### src/rtl/delay_cal_pkg.sv
// rtl/delay_cal_pkg.sv - shared types and defaults for the calibration burst generator
// Purpose: state encoding, default widths and configuration record for delay_cal_burst.
// Contents: DEF_WORD_W / DEF_CNT_W defaults, burst_state_t, cfg_t.
package delay_cal_pkg;

  localparam int DEF_WORD_W = 256;
  localparam int DEF_CNT_W  = 16;

  typedef enum logic [2:0] {
    IDLE  = 3'd0,
    DELAY = 3'd1,
    PULSE = 3'd2,
    GAP   = 3'd3,
    FIN   = 3'd4
  } burst_state_t;

  typedef struct packed {
    logic [DEF_CNT_W-1:0] delay;
    logic [DEF_CNT_W-1:0] width;
    logic [DEF_CNT_W-1:0] gap;
    logic [DEF_CNT_W-1:0] count;
  } cfg_t;

endpackage

### src/rtl/delay_cal_dncnt.sv
// rtl/delay_cal_dncnt.sv - loadable down-counter with zero flag
// Purpose: counts a loaded value down to zero and holds there.
// Ports: clk, rst (async, active-high), load/load_val (load wins over en),
//        en (decrement when nonzero), zero (count == 0).
module delay_cal_dncnt
  import delay_cal_pkg::*;
#(
  parameter int CNT_W = DEF_CNT_W
) (
  input  logic             clk,
  input  logic             rst,
  input  logic             load,
  input  logic             en,
  input  logic [CNT_W-1:0] load_val,
  output logic             zero
);

  localparam logic [CNT_W-1:0] ONE = 1;

  logic [CNT_W-1:0] cnt;

  always_ff @(posedge clk or posedge rst) begin
    if (rst) begin
      cnt <= '0;
    end else if (load) begin
      cnt <= load_val;
    end else if (en && cnt != '0) begin
      cnt <= cnt - ONE;
    end
  end

  assign zero = (cnt == '0);

endmodule

### src/rtl/delay_cal_burst.sv
// rtl/delay_cal_burst.sv - programmable calibration-pattern burst generator
// Purpose: on an armed trigger, wait D cycles, then emit the captured word for W cycles,
//          N times, with G zero cycles between pulses; zero otherwise.
// Ports: clk, rst (async, active-high), trig (level, one burst per high level),
//        abort (ends a running burst), static_word and cfg_delay/width/gap/count
//        (captured at acceptance), word_out/busy/done (registered outputs).
module delay_cal_burst
  import delay_cal_pkg::*;
#(
  parameter int WORD_W = DEF_WORD_W,
  parameter int CNT_W  = DEF_CNT_W
) (
  input  logic              clk,
  input  logic              rst,
  input  logic              trig,
  input  logic              abort,
  input  logic [WORD_W-1:0] static_word,
  input  logic [CNT_W-1:0]  cfg_delay,
  input  logic [CNT_W-1:0]  cfg_width,
  input  logic [CNT_W-1:0]  cfg_gap,
  input  logic [CNT_W-1:0]  cfg_count,
  output logic [WORD_W-1:0] word_out,
  output logic              busy,
  output logic              done
);

  localparam logic [2:0] S_IDLE  = IDLE;
  localparam logic [2:0] S_DELAY = DELAY;
  localparam logic [2:0] S_PULSE = PULSE;
  localparam logic [2:0] S_GAP   = GAP;
  localparam logic [2:0] S_FIN   = FIN;

  localparam logic [CNT_W-1:0] ONE = 1;

  // Width and count of 0 behave as 1, so their reload value saturates at 0.
  function automatic logic [CNT_W-1:0] minus1_sat(input logic [CNT_W-1:0] v);
    return (v == '0) ? '0 : v - ONE;
  endfunction

  logic [2:0]        state, state_nxt;
  logic              armed, accept;
  logic [WORD_W-1:0] word_q, word_nxt;
  logic [CNT_W-1:0]  width_q, gap_q, count_q, idx_q;
  logic              idx_clr, idx_inc, last_pulse;
  logic              d_load, d_en, d_zero;
  logic              w_load, w_en, w_zero;
  logic              g_load, g_en, g_zero;
  logic [CNT_W-1:0]  w_load_val;

  // At acceptance the latched copies are not yet valid, so the first width load
  // comes straight from the input port.
  assign w_load_val = minus1_sat((state == S_IDLE) ? cfg_width : width_q);
  assign last_pulse = (idx_q == minus1_sat(count_q));

  delay_cal_dncnt #(.CNT_W(CNT_W)) u_delay_cnt (
    .clk(clk), .rst(rst), .load(d_load), .en(d_en),
    .load_val(cfg_delay - ONE), .zero(d_zero)
  );

  delay_cal_dncnt #(.CNT_W(CNT_W)) u_width_cnt (
    .clk(clk), .rst(rst), .load(w_load), .en(w_en),
    .load_val(w_load_val), .zero(w_zero)
  );

  delay_cal_dncnt #(.CNT_W(CNT_W)) u_gap_cnt (
    .clk(clk), .rst(rst), .load(g_load), .en(g_en),
    .load_val(gap_q - ONE), .zero(g_zero)
  );

  always_comb begin
    state_nxt = state;
    word_nxt  = '0;
    accept    = 1'b0;
    idx_clr   = 1'b0;
    idx_inc   = 1'b0;
    d_load    = 1'b0;
    d_en      = 1'b0;
    w_load    = 1'b0;
    w_en      = 1'b0;
    g_load    = 1'b0;
    g_en      = 1'b0;
    case (state)
      S_IDLE: begin
        if (armed && trig) begin
          accept  = 1'b1;
          idx_clr = 1'b1;
          if (cfg_delay == '0) begin
            state_nxt = S_PULSE;
            w_load    = 1'b1;
            word_nxt  = static_word;
          end else begin
            state_nxt = S_DELAY;
            d_load    = 1'b1;
          end
        end
      end
      S_DELAY: begin
        if (abort) begin
          state_nxt = S_FIN;
        end else if (d_zero) begin
          state_nxt = S_PULSE;
          w_load    = 1'b1;
          word_nxt  = word_q;
        end else begin
          d_en = 1'b1;
        end
      end
      S_PULSE: begin
        if (abort) begin
          state_nxt = S_FIN;
        end else if (!w_zero) begin
          w_en     = 1'b1;
          word_nxt = word_q;
        end else if (last_pulse) begin
          state_nxt = S_FIN;
        end else if (gap_q == '0) begin
          // Back-to-back: start the next pulse without leaving PULSE.
          w_load   = 1'b1;
          idx_inc  = 1'b1;
          word_nxt = word_q;
        end else begin
          state_nxt = S_GAP;
          g_load    = 1'b1;
        end
      end
      S_GAP: begin
        if (abort) begin
          state_nxt = S_FIN;
        end else if (g_zero) begin
          state_nxt = S_PULSE;
          w_load    = 1'b1;
          idx_inc   = 1'b1;
          word_nxt  = word_q;
        end else begin
          g_en = 1'b1;
        end
      end
      S_FIN:   state_nxt = S_IDLE;
      default: state_nxt = S_IDLE;
    endcase
  end

  always_ff @(posedge clk or posedge rst) begin
    if (rst) begin
      state    <= S_IDLE;
      word_out <= '0;
      busy     <= 1'b0;
      done     <= 1'b0;
      armed    <= 1'b1;
      word_q   <= '0;
      width_q  <= '0;
      gap_q    <= '0;
      count_q  <= '0;
      idx_q    <= '0;
    end else begin
      state    <= state_nxt;
      word_out <= word_nxt;
      busy     <= (state_nxt == S_DELAY) || (state_nxt == S_PULSE) || (state_nxt == S_GAP);
      done     <= (state_nxt == S_FIN);
      if (accept) begin
        armed   <= 1'b0;
        word_q  <= static_word;
        width_q <= cfg_width;
        gap_q   <= cfg_gap;
        count_q <= cfg_count;
      end else if (state == S_IDLE && !trig) begin
        armed <= 1'b1;
      end
      if (idx_clr) begin
        idx_q <= '0;
      end else if (idx_inc) begin
        idx_q <= idx_q + ONE;
      end
    end
  end

endmodule
### config.mk
export PLATFORM = asap7
export DESIGN_NAME = delay_cal_burst
export DESIGN_NICKNAME = d
export VERILOG_FILES = /design/src/rtl/delay_cal_pkg.sv /design/src/rtl/delay_cal_dncnt.sv /design/src/rtl/delay_cal_burst.sv
export SDC_FILE = /design/constraint.sdc
export NUM_CORES = 1
export LEC_CHECK = 0
export ABC_AREA = 0
export BUFFER_PORTS_ARGS = -buffer_cell BUFx2_ASAP7_75t_R
export CAP_MARGIN = 40
export CORE_ASPECT_RATIO = 1.25
export CORE_UTILIZATION = 57
export CORNER = BC
export DETAILED_ROUTE_END_ITERATION = 8
export MAX_ROUTING_LAYER = M5
export PLACE_DENSITY = 0.82
export SYNTH_ARGS = -nofsm -noshare
export SYNTH_HDL_FRONTEND = slang
export SYNTH_SLANG_ARGS = --single-unit
### constraint.sdc
# times in ps, capacitances in fF
create_clock -name clk -period 2260 [get_ports clk]
set_clock_uncertainty 20 [all_clocks]
set_input_delay 339 -clock clk [delete_from_list [all_inputs] [get_ports clk]]
set_output_delay 339 -clock clk [all_outputs]
set_load 2 [all_outputs]
==> results.yml, run 1 <==
yosys:
  cell_types_with_the_largest_area_share_after_synthesis: "DFFASRHQNx1_ASAP7_75t_R (55%), OA21x2_ASAP7_75t_R (8.2%), AO22x1_ASAP7_75t_R (7.9%)"
  synthFlopType: "DFFASRHQNx1_ASAP7_75t_R"
  postSynthCellCount: 2860
  synth_async_sr_flop_share: 1.00
  synth-seq-area-share: 0.549
  synthDominantAreaCellType: "DFFASRHQNx1_ASAP7_75t_R"
  postSynthAreaPerCell_um2: 0.152
  syn_area_um2: 435
  synth.top_cell.area_share: 0.549
  synth.top_cells.by_count: "DFFASRHQNx1_ASAP7_75t_R (629), INVx1_ASAP7_75t_R (576), OA21x2_ASAP7_75t_R (349), OR2x2_ASAP7_75t_R (273), AO22x1_ASAP7_75t_R (262)"
  ys.warnings.count: 1
  ys_types: 46
  yosys_register_bits: 629
  synth_most_common_cell: "DFFASRHQNx1_ASAP7_75t_R"
drt:
  post_detailed_route_via_to_cell_ratio: 6.99
  firstDrtPassIters: 4
  total_vias_in_the_final_route: 29479
  m4_wirelength_mm: 1.42
  wire_per_inst_um: 2.22
  remaining_drc_errors: 0
  routed-wl-m3_mm: 4.50
  antenna_left: 0
  m2_length_mm: 3.02
  dr.first_iter.drc_count: 799
  route.final.wire_length_mm: 9.35
place:
  placement_setup_slack_ps: 1496
  place_congestion: 0.658
  place_hpwl_mm: 6.72
  placed_cell_area_um2: 504
  port-buffer-count: 581
setup_path:
  worstSetupStartpointType: "input port"
  ff2ff_setup_slack_ps: 1698
  timing.critical_path.fanout_max: 22
  regToRegStartpoint: "count_q[1]$_DFFE_PP0P_"
  setup.worst_path.class: "in2reg"
  cp.required_ps: 2303
  worst_ep_arrival_time_ps: 735
  r2r.worst_path.cells: 11
  critical_path.endpoint_type: "flop"
  reg2reg_to: "word_out[206]$_DFF_PP0_"
floorplanning:
  die_x_extent_um: 26.7
  design.die.area_um2: 878
  initial_core_util: 0.573
  io-pin-count: 582
  floorplan.core_area_um2: 758
  die_span_y_um: 32.9
  rows: 114
min_path:
  hold_start: "word_q[94]$_DFFE_PP0P_"
  worstHoldPathType: "reg2reg"
  holdPathStages: 2
  min_delay_worst_endpoint: "word_out[94]$_DFF_PP0_"
finish:
  finalInstanceArea_um2: 517
  num-nets-final: 4292
  post_route_cells_drive_above_1_share: 0.357
  insertedDiodeCount: 0
  area.growth.synth_to_final_pct: 19.1
sta:
  slew_violations: 0
  min_period_over_period: 0.306
  fin_hold_ws_ps: 18.5
  setup_viol: 0
  tns_ps: 0
  worstMarginPinSlew_ps: 245
  final_hold_viol_count: 0
  final.setup.worst_slack_ps: 1568
  worst_slew_margin_rel: 0.236
  timing.final.crit_period_ps: 692
  fmax_mhz: 1450
  grt_setup_unrepaired: "false"
grt:
  grt_util_all_layers: 0.163
  grt_pass1_vias: 26691
  grt_start_max_net_pins: 151
  global_route.overflow_total: 0
  wire_length_of_the_first_global_routing_pass_mm: 14.3
power:
  overall_power_uw: 1330
  p_per_area_nw_per_um2: 2560
  ir_drop_mv: 1.05
  static-leakage-power_uw: 0.253
cts:
  cts_tree: "done"
  cts_post_setup_buffers_inserted: 0
  tritoncts_num_sinks: 629
  worst_skew_pair.late_latency_ps: 84
  cts-htree-levels: 1
  quantity_of_gates_resized_following_cts: 0
  cts.root.buffer_cell: "BUFx8_ASAP7_75t_R"
  clkTransAtPathRegs_ps: 21
  max-clock-path-buffers: 3
  ctsHoldBuffers: 0
  cts_made_buffers: 30
run:
  max_cap_violations: 0
status:
  outcome: "complete, no violations"
-- metrics by stage --
| stage | instances | utilization |
|---|---|---|
| 2_1_floorplan | 3488 | - |
| 3_3_place_gp | 4151 | 0.661 |
| 3_5_place_dp | 4161 | 0.665 |
| 4_1_cts | 4216 | 0.681 |
| 5_1_grt | 4219 | 0.683 |
| 6_report | 4219 | 0.683 |
-- registers in the layout (all words and copies together), names as in the netlist, 2 cells and up --
name,cells
width_q,16
gap_q,16
word_out,256
word_q,256
count_q,16
state,2
u_delay_cnt.cnt,16
u_gap_cnt.cnt,16
u_width_cnt.cnt,16
idx_q,16
-- kinds of logic after synthesis --
| family | after synthesis | synth area share |
|---|---|---|
| compound gates | 800 | 0.212 |
| flops | 629 | 0.549 |
| buf+inv | 739 | 0.0867 |
| fa+ha+maj | 1 | 0.000302 |
| other cells | 1 | 0.000101 |
| xor+xnor | 43 | 0.0160 |
| simple gates | 647 | 0.136 |
-- layout make-up --
cell class | count | area [µm²]
multi-input cells | 1491 | 159
fillers | 3713 | 240
clock inverters | 19 | 2.46
clock buffers | 36 | 10.1
inverters | 576 | 25.2
repair buffers | 611 | 48.3
tie cells | 629 | 27.5
well taps | 228 | 6.65
flip-flops and latches | 629 | 238
-- cells in the final DEF, fill, tap and decap left out, types with 4 or more instances in the layout --
cell / n
OA21x2_ASAP7_75t_R: 349
OR2x2_ASAP7_75t_R: 273
OA22x2_ASAP7_75t_R: 4
INVx3_ASAP7_75t_R: 10
OR4x1_ASAP7_75t_R: 16
XOR2x2_ASAP7_75t_R: 8
BUFx3_ASAP7_75t_R: 10
OR3x1_ASAP7_75t_R: 39
AND2x2_ASAP7_75t_R: 48
BUFx8_ASAP7_75t_R: 5
AO22x1_ASAP7_75t_R: 262
OA211x2_ASAP7_75t_R: 25
OAI22x1_ASAP7_75t_R: 12
XNOR2x2_ASAP7_75t_R: 31
BUFx6f_ASAP7_75t_R: 7
AO32x1_ASAP7_75t_R: 8
NAND2x1_ASAP7_75t_R: 97
AOI21x1_ASAP7_75t_R: 17
BUFx2_ASAP7_75t_R: 583
AND5x1_ASAP7_75t_R: 12
NOR2x1_ASAP7_75t_R: 37
TIEHIx1_ASAP7_75t_R: 629
AOI22x1_ASAP7_75t_R: 8
DFFASRHQNx1_ASAP7_75t_R: 629
AO21x1_ASAP7_75t_R: 63
AND3x1_ASAP7_75t_R: 59
OAI21x1_ASAP7_75t_R: 30
OR5x1_ASAP7_75t_R: 8
AND4x1_ASAP7_75t_R: 36
NOR3x1_ASAP7_75t_R: 5
INVx1_ASAP7_75t_R: 575
BUFx16f_ASAP7_75t_R: 39
INVx5_ASAP7_75t_R: 5
NAND3x1_ASAP7_75t_R: 10
AOI211x1_ASAP7_75t_R: 4
-- worst max-delay path by stage --
stage	startpoint	end	slack, ps	cells past startpoint
after global placement	cfg_delay[12]	u_delay_cnt.cnt[13]$_DFFE_PP0P_	1500	12
after floorplan	rst	armed$_DFFE_PP1P_	283	1
after global routing	cfg_delay[12]	u_delay_cnt.cnt[13]$_DFFE_PP0P_	1563	12
after detailed placement	cfg_delay[12]	u_delay_cnt.cnt[13]$_DFFE_PP0P_	1496	12
final	cfg_delay[12]	u_delay_cnt.cnt[13]$_DFFE_PP0P_	1568	12
after CTS	cfg_delay[12]	u_delay_cnt.cnt[13]$_DFFE_PP0P_	1578	12
-- worst max-delay path: stages --
cell	delay, ps
BUFx2_ASAP7_75t_R	17
OR4x1_ASAP7_75t_R	26
OR5x1_ASAP7_75t_R	55
OAI21x1_ASAP7_75t_R	67
AO21x1_ASAP7_75t_R	32
AND3x1_ASAP7_75t_R	33
AND5x1_ASAP7_75t_R	47
AND3x1_ASAP7_75t_R	35
INVx1_ASAP7_75t_R	14
OR4x1_ASAP7_75t_R	27
OA211x2_ASAP7_75t_R	27
OAI21x1_ASAP7_75t_R	9
-- metal layers --
layer | vias up | track usage | share of wire
M1 | 10880 | - | -
M2 | 16087 | 0.296 | 0.32
M3 | 2152 | 0.249 | 0.48
M4 | 360 | 0.0431 | 0.15
M5 | 0 | 0.0299 | 0.043
M6 | 0 | - | 0
M7 | - | - | 0
-- report_power, final --
part / internal, µW / switching, µW / leakage, µW
Sequential: 501 / 58.0 / 0.0705
Clock: 136 / 150 / 0.0118
Combinational: 254 / 228 / 0.171
Power figures use the tool's default switching activity.
==> run 2, diff against run 1 <==
ABC_AREA = 1   (was 0)
clock period = 640 ps   (was 2260 ps; I/O delays follow)
==> run 2 against run 1 <==
  * Non-clock buffer count rose by 47
  * Hold slack got worse by 13 ps
  * Total power rose to 3.6 times the previous value
  * Clock power grew to 3.6 times the previous value
  * Flip-flop and latch count is the same
  * Sequential power rose to 3.3 times the previous value
  * Die area up 2.2%
  * Critical path depth up 4
  * Utilization grew 0.12 points
  * First-iteration DRC count is 36% higher
  * Synthesized cell count is 6.6% higher
  * Critical path type is now reg2reg
  * Critical endpoint is now word_out[204]$_DFF_PP0_
==> results.yml, run 2 <==
yosys:
  postSynthAreaPerCell_um2: 0.146
  syn_area_um2: 445
  synthDominantAreaCellType: "DFFASRHQNx1_ASAP7_75t_R"
  synthFlopType: "DFFASRHQNx1_ASAP7_75t_R"
  ys.warnings.count: 1
  synth_async_sr_flop_share: 1.00
  synth-seq-area-share: 0.536
  synth.top_cells.by_count: "INVx1_ASAP7_75t_R (644), DFFASRHQNx1_ASAP7_75t_R (629), AO21x1_ASAP7_75t_R (369), AND3x1_ASAP7_75t_R (331), AO22x1_ASAP7_75t_R (256)"
  cell_types_with_the_largest_area_share_after_synthesis: "DFFASRHQNx1_ASAP7_75t_R (54%), AO22x1_ASAP7_75t_R (7.6%), AO21x1_ASAP7_75t_R (7.3%)"
  synth.top_cell.area_share: 0.536
  yosys_register_bits: 629
  postSynthCellCount: 3050
  ys_types: 39
  synth_most_common_cell: "INVx1_ASAP7_75t_R"
finish:
  layout_top_registers: "word_out (256), word_q (256)"
  area.growth.synth_to_final_pct: 19.1
  layout_commonest_cell: "INVx1_ASAP7_75t_R"
  most_used_cells_in_the_layout_excluding_fill_and_tap_cells: "INVx1_ASAP7_75t_R (641), DFFASRHQNx1_ASAP7_75t_R (629), TIEHIx1_ASAP7_75t_R (629)"
  insertedDiodeCount: 0
  finalInstanceArea_um2: 530
  post_route_cells_drive_above_1_share: 0.214
  num-nets-final: 4512
  stdcell_count: 4442
power:
  clock_power_share: 0.211
  switching_share: 0.376
  power.share.combinational: 0.408
  ir_drop_mv: 3.33
  pwr-share-seq: 0.381
  static-leakage-power_uw: 0.244
  total_switching_power_uw: 1820
  power_report.internal_total_uw: 3010
  p_per_area_nw_per_um2: 9110
drt:
  post_detailed_route_via_to_cell_ratio: 7.09
  remaining_drc_errors: 0
  antenna_left: 0
  route.final.wire_length_mm: 9.99
  m2_length_mm: 3.16
  m4_wirelength_mm: 1.68
  firstDrtPassIters: 6
  wire_per_inst_um: 2.25
  total_vias_in_the_final_route: 31474
  routed-wl-m3_mm: 4.82
  dr.first_iter.drc_count: 1087
sta:
  setup_viol: 0
  final.setup.worst_slack_ps: 126
  min_period_over_period: 0.803
  timing.final.crit_period_ps: 514
  slew_violations: 0
  worstMarginPinSlew_ps: 310
  worst_slew_margin_rel: 0.0317
  fmax_mhz: 1940
  tns_ps: 0
  final_hold_viol_count: 0
  fin_hold_ws_ps: 5.10
  grt_setup_unrepaired: "false"
grt:
  wire_length_of_the_first_global_routing_pass_mm: 15.3
  grt_util_all_layers: 0.170
  global_route.overflow_total: 0
  grt_pass1_vias: 28210
  grt_start_max_net_pins: 199
floorplanning:
  die_span_y_um: 33.2
  initial_core_util: 0.574
  design.die.area_um2: 897
  rows: 115
  io-pin-count: 582
  die_x_extent_um: 27.0
  floorplan.core_area_um2: 775
cts:
  cts_tree: "done"
  cts_post_setup_buffers_inserted: 0
  ctsHoldBuffers: 35
  worst_skew_pair.late_latency_ps: 84
  clkTransAtPathRegs_ps: 18
  quantity_of_gates_resized_following_cts: 0
  cts_made_buffers: 30
  tritoncts_num_sinks: 629
  cts.root.buffer_cell: "BUFx8_ASAP7_75t_R"
  cts-htree-levels: 1
  max-clock-path-buffers: 3
min_path:
  worstHoldPathType: "in2reg"
  holdPathStages: 2
setup_path:
  critical_path.endpoint_type: "flop"
  r2r.worst_path.cells: 16
  worst_ep_arrival_time_ps: 564
  critical_path.max_stage_delay_ps: 61
  worstPathCellList: "NAND2x1 > NOR2x2 > NAND2x2 > NOR2x2 > NAND2x2 > NAND2x1 > XOR2x2 > NAND2x1 > NOR2x1 > INVx1 > NOR2x1 > AND3x1 > NOR2x1 > AO21x2 > BUFx3 > AO22x1"
  reg2reg_to: "word_out[204]$_DFF_PP0_"
  regToRegStartpoint: "count_q[6]$_DFFE_PP0P_"
  timing.critical_path.fanout_max: 66
  setup.worst_path.class: "reg2reg"
  worstSetupStartpointType: "flop"
  endpoint: "word_out[204]$_DFF_PP0_"
  worst_setup_sp: "count_q[6]$_DFFE_PP0P_"
  crit_path_top_delay_cell: "AO21x2_ASAP7_75t_R"
  ff2ff_setup_slack_ps: 126
  cp.required_ps: 690
run:
  max_cap_violations: 0
place:
  port-buffer-count: 581
  placed_cell_area_um2: 514
  placement_setup_slack_ps: 144
  dpl.cell_count: 4349
  place_congestion: 0.649
  place_hpwl_mm: 7.21
status:
  outcome: "complete, no violations"
[run 2: cell types whose count changed after synthesis, sizes merged, moves of 78 or more]
cell	before	now
OR2	273	6
OA21	349	36
NOR2	37	157
AND3	60	332
NAND2	98	176
AO21	66	370
[run 2: worst max-delay path: cells and delay by family, from the launching register on]
kind                   cells  cell delay, ps
AND/OR/NAND/NOR           11             199
flip-flops                 1              56
XOR/XNOR                   1              30
AO/OA/AOI/OAI              2              92
buffers and inverters      2              60
[run 2: metal layers]
| layer | track usage | part of all wire |
|---|---|---|
| M3 | 0.261 | 0.48 |
| M2 | 0.315 | 0.32 |
| M6 | - | 0 |
| M5 | 0.0262 | 0.034 |
| M4 | 0.0423 | 0.17 |
| M7 | - | 0 |
[run 2: per-stage QoR]
step | utilization | total power, µW
after floorplan | - | 3570
after global placement | 0.661 | 3760
after detailed placement | 0.663 | 3800
after CTS | 0.683 | 4800
after global routing | 0.684 | 4970
final | 0.684 | 4820
[run 2: area by class of cell]
class	instances	area, µm²
flip-flops and latches	629	238
repair buffers	658	51.2
clock buffers	36	10.3
tie cells	629	27.5
clock inverters	20	2.58
fillers	3828	245
well taps	230	6.71
multi-input cells	1591	164
inverters	649	28.7
[run 2: logic make-up (layout without fill, tap and decap cells)]
group	count (synthesis)	in the layout	synth area share
buffers and inverters	829	1363	0.0946
AO/OA/AOI/OAI	772	772	0.186
AND/OR/NAND/NOR	758	758	0.161
flip-flops	629	629	0.536
XOR/XNOR	61	61	0.0221
other	1	629	0.0000983
[run 2: power by group through the flow]
| stage | clock (µW) | combinational, µW | sequential, µW |
|---|---|---|---|
| floorplan | 0 | 1710 | 1860 |
| global placement | 0 | 1900 | 1860 |
| detailed placement | 0 | 1920 | 1870 |
| CTS | 1020 | 1940 | 1840 |
| global route | 1070 | 2050 | 1850 |
| finish | 1020 | 1970 | 1840 |
[run 2: worst min-delay path by stage]
stage                               startpoint                         endpoint  slack (ps)
4_1_cts                       static_word[235]          word_out[235]$_DFF_PP0_        0.02
6_report                      static_word[238]          word_out[238]$_DFF_PP0_           5
3_3_place_gp   u_width_cnt.cnt[15]$_DFFE_PP0P_  u_width_cnt.cnt[15]$_DFFE_PP0P_          20
2_1_floorplan  u_width_cnt.cnt[15]$_DFFE_PP0P_  u_width_cnt.cnt[15]$_DFFE_PP0P_          17
5_1_grt                       static_word[238]          word_out[238]$_DFF_PP0_        0.05
3_5_place_dp   u_width_cnt.cnt[15]$_DFFE_PP0P_  u_width_cnt.cnt[15]$_DFFE_PP0P_          20
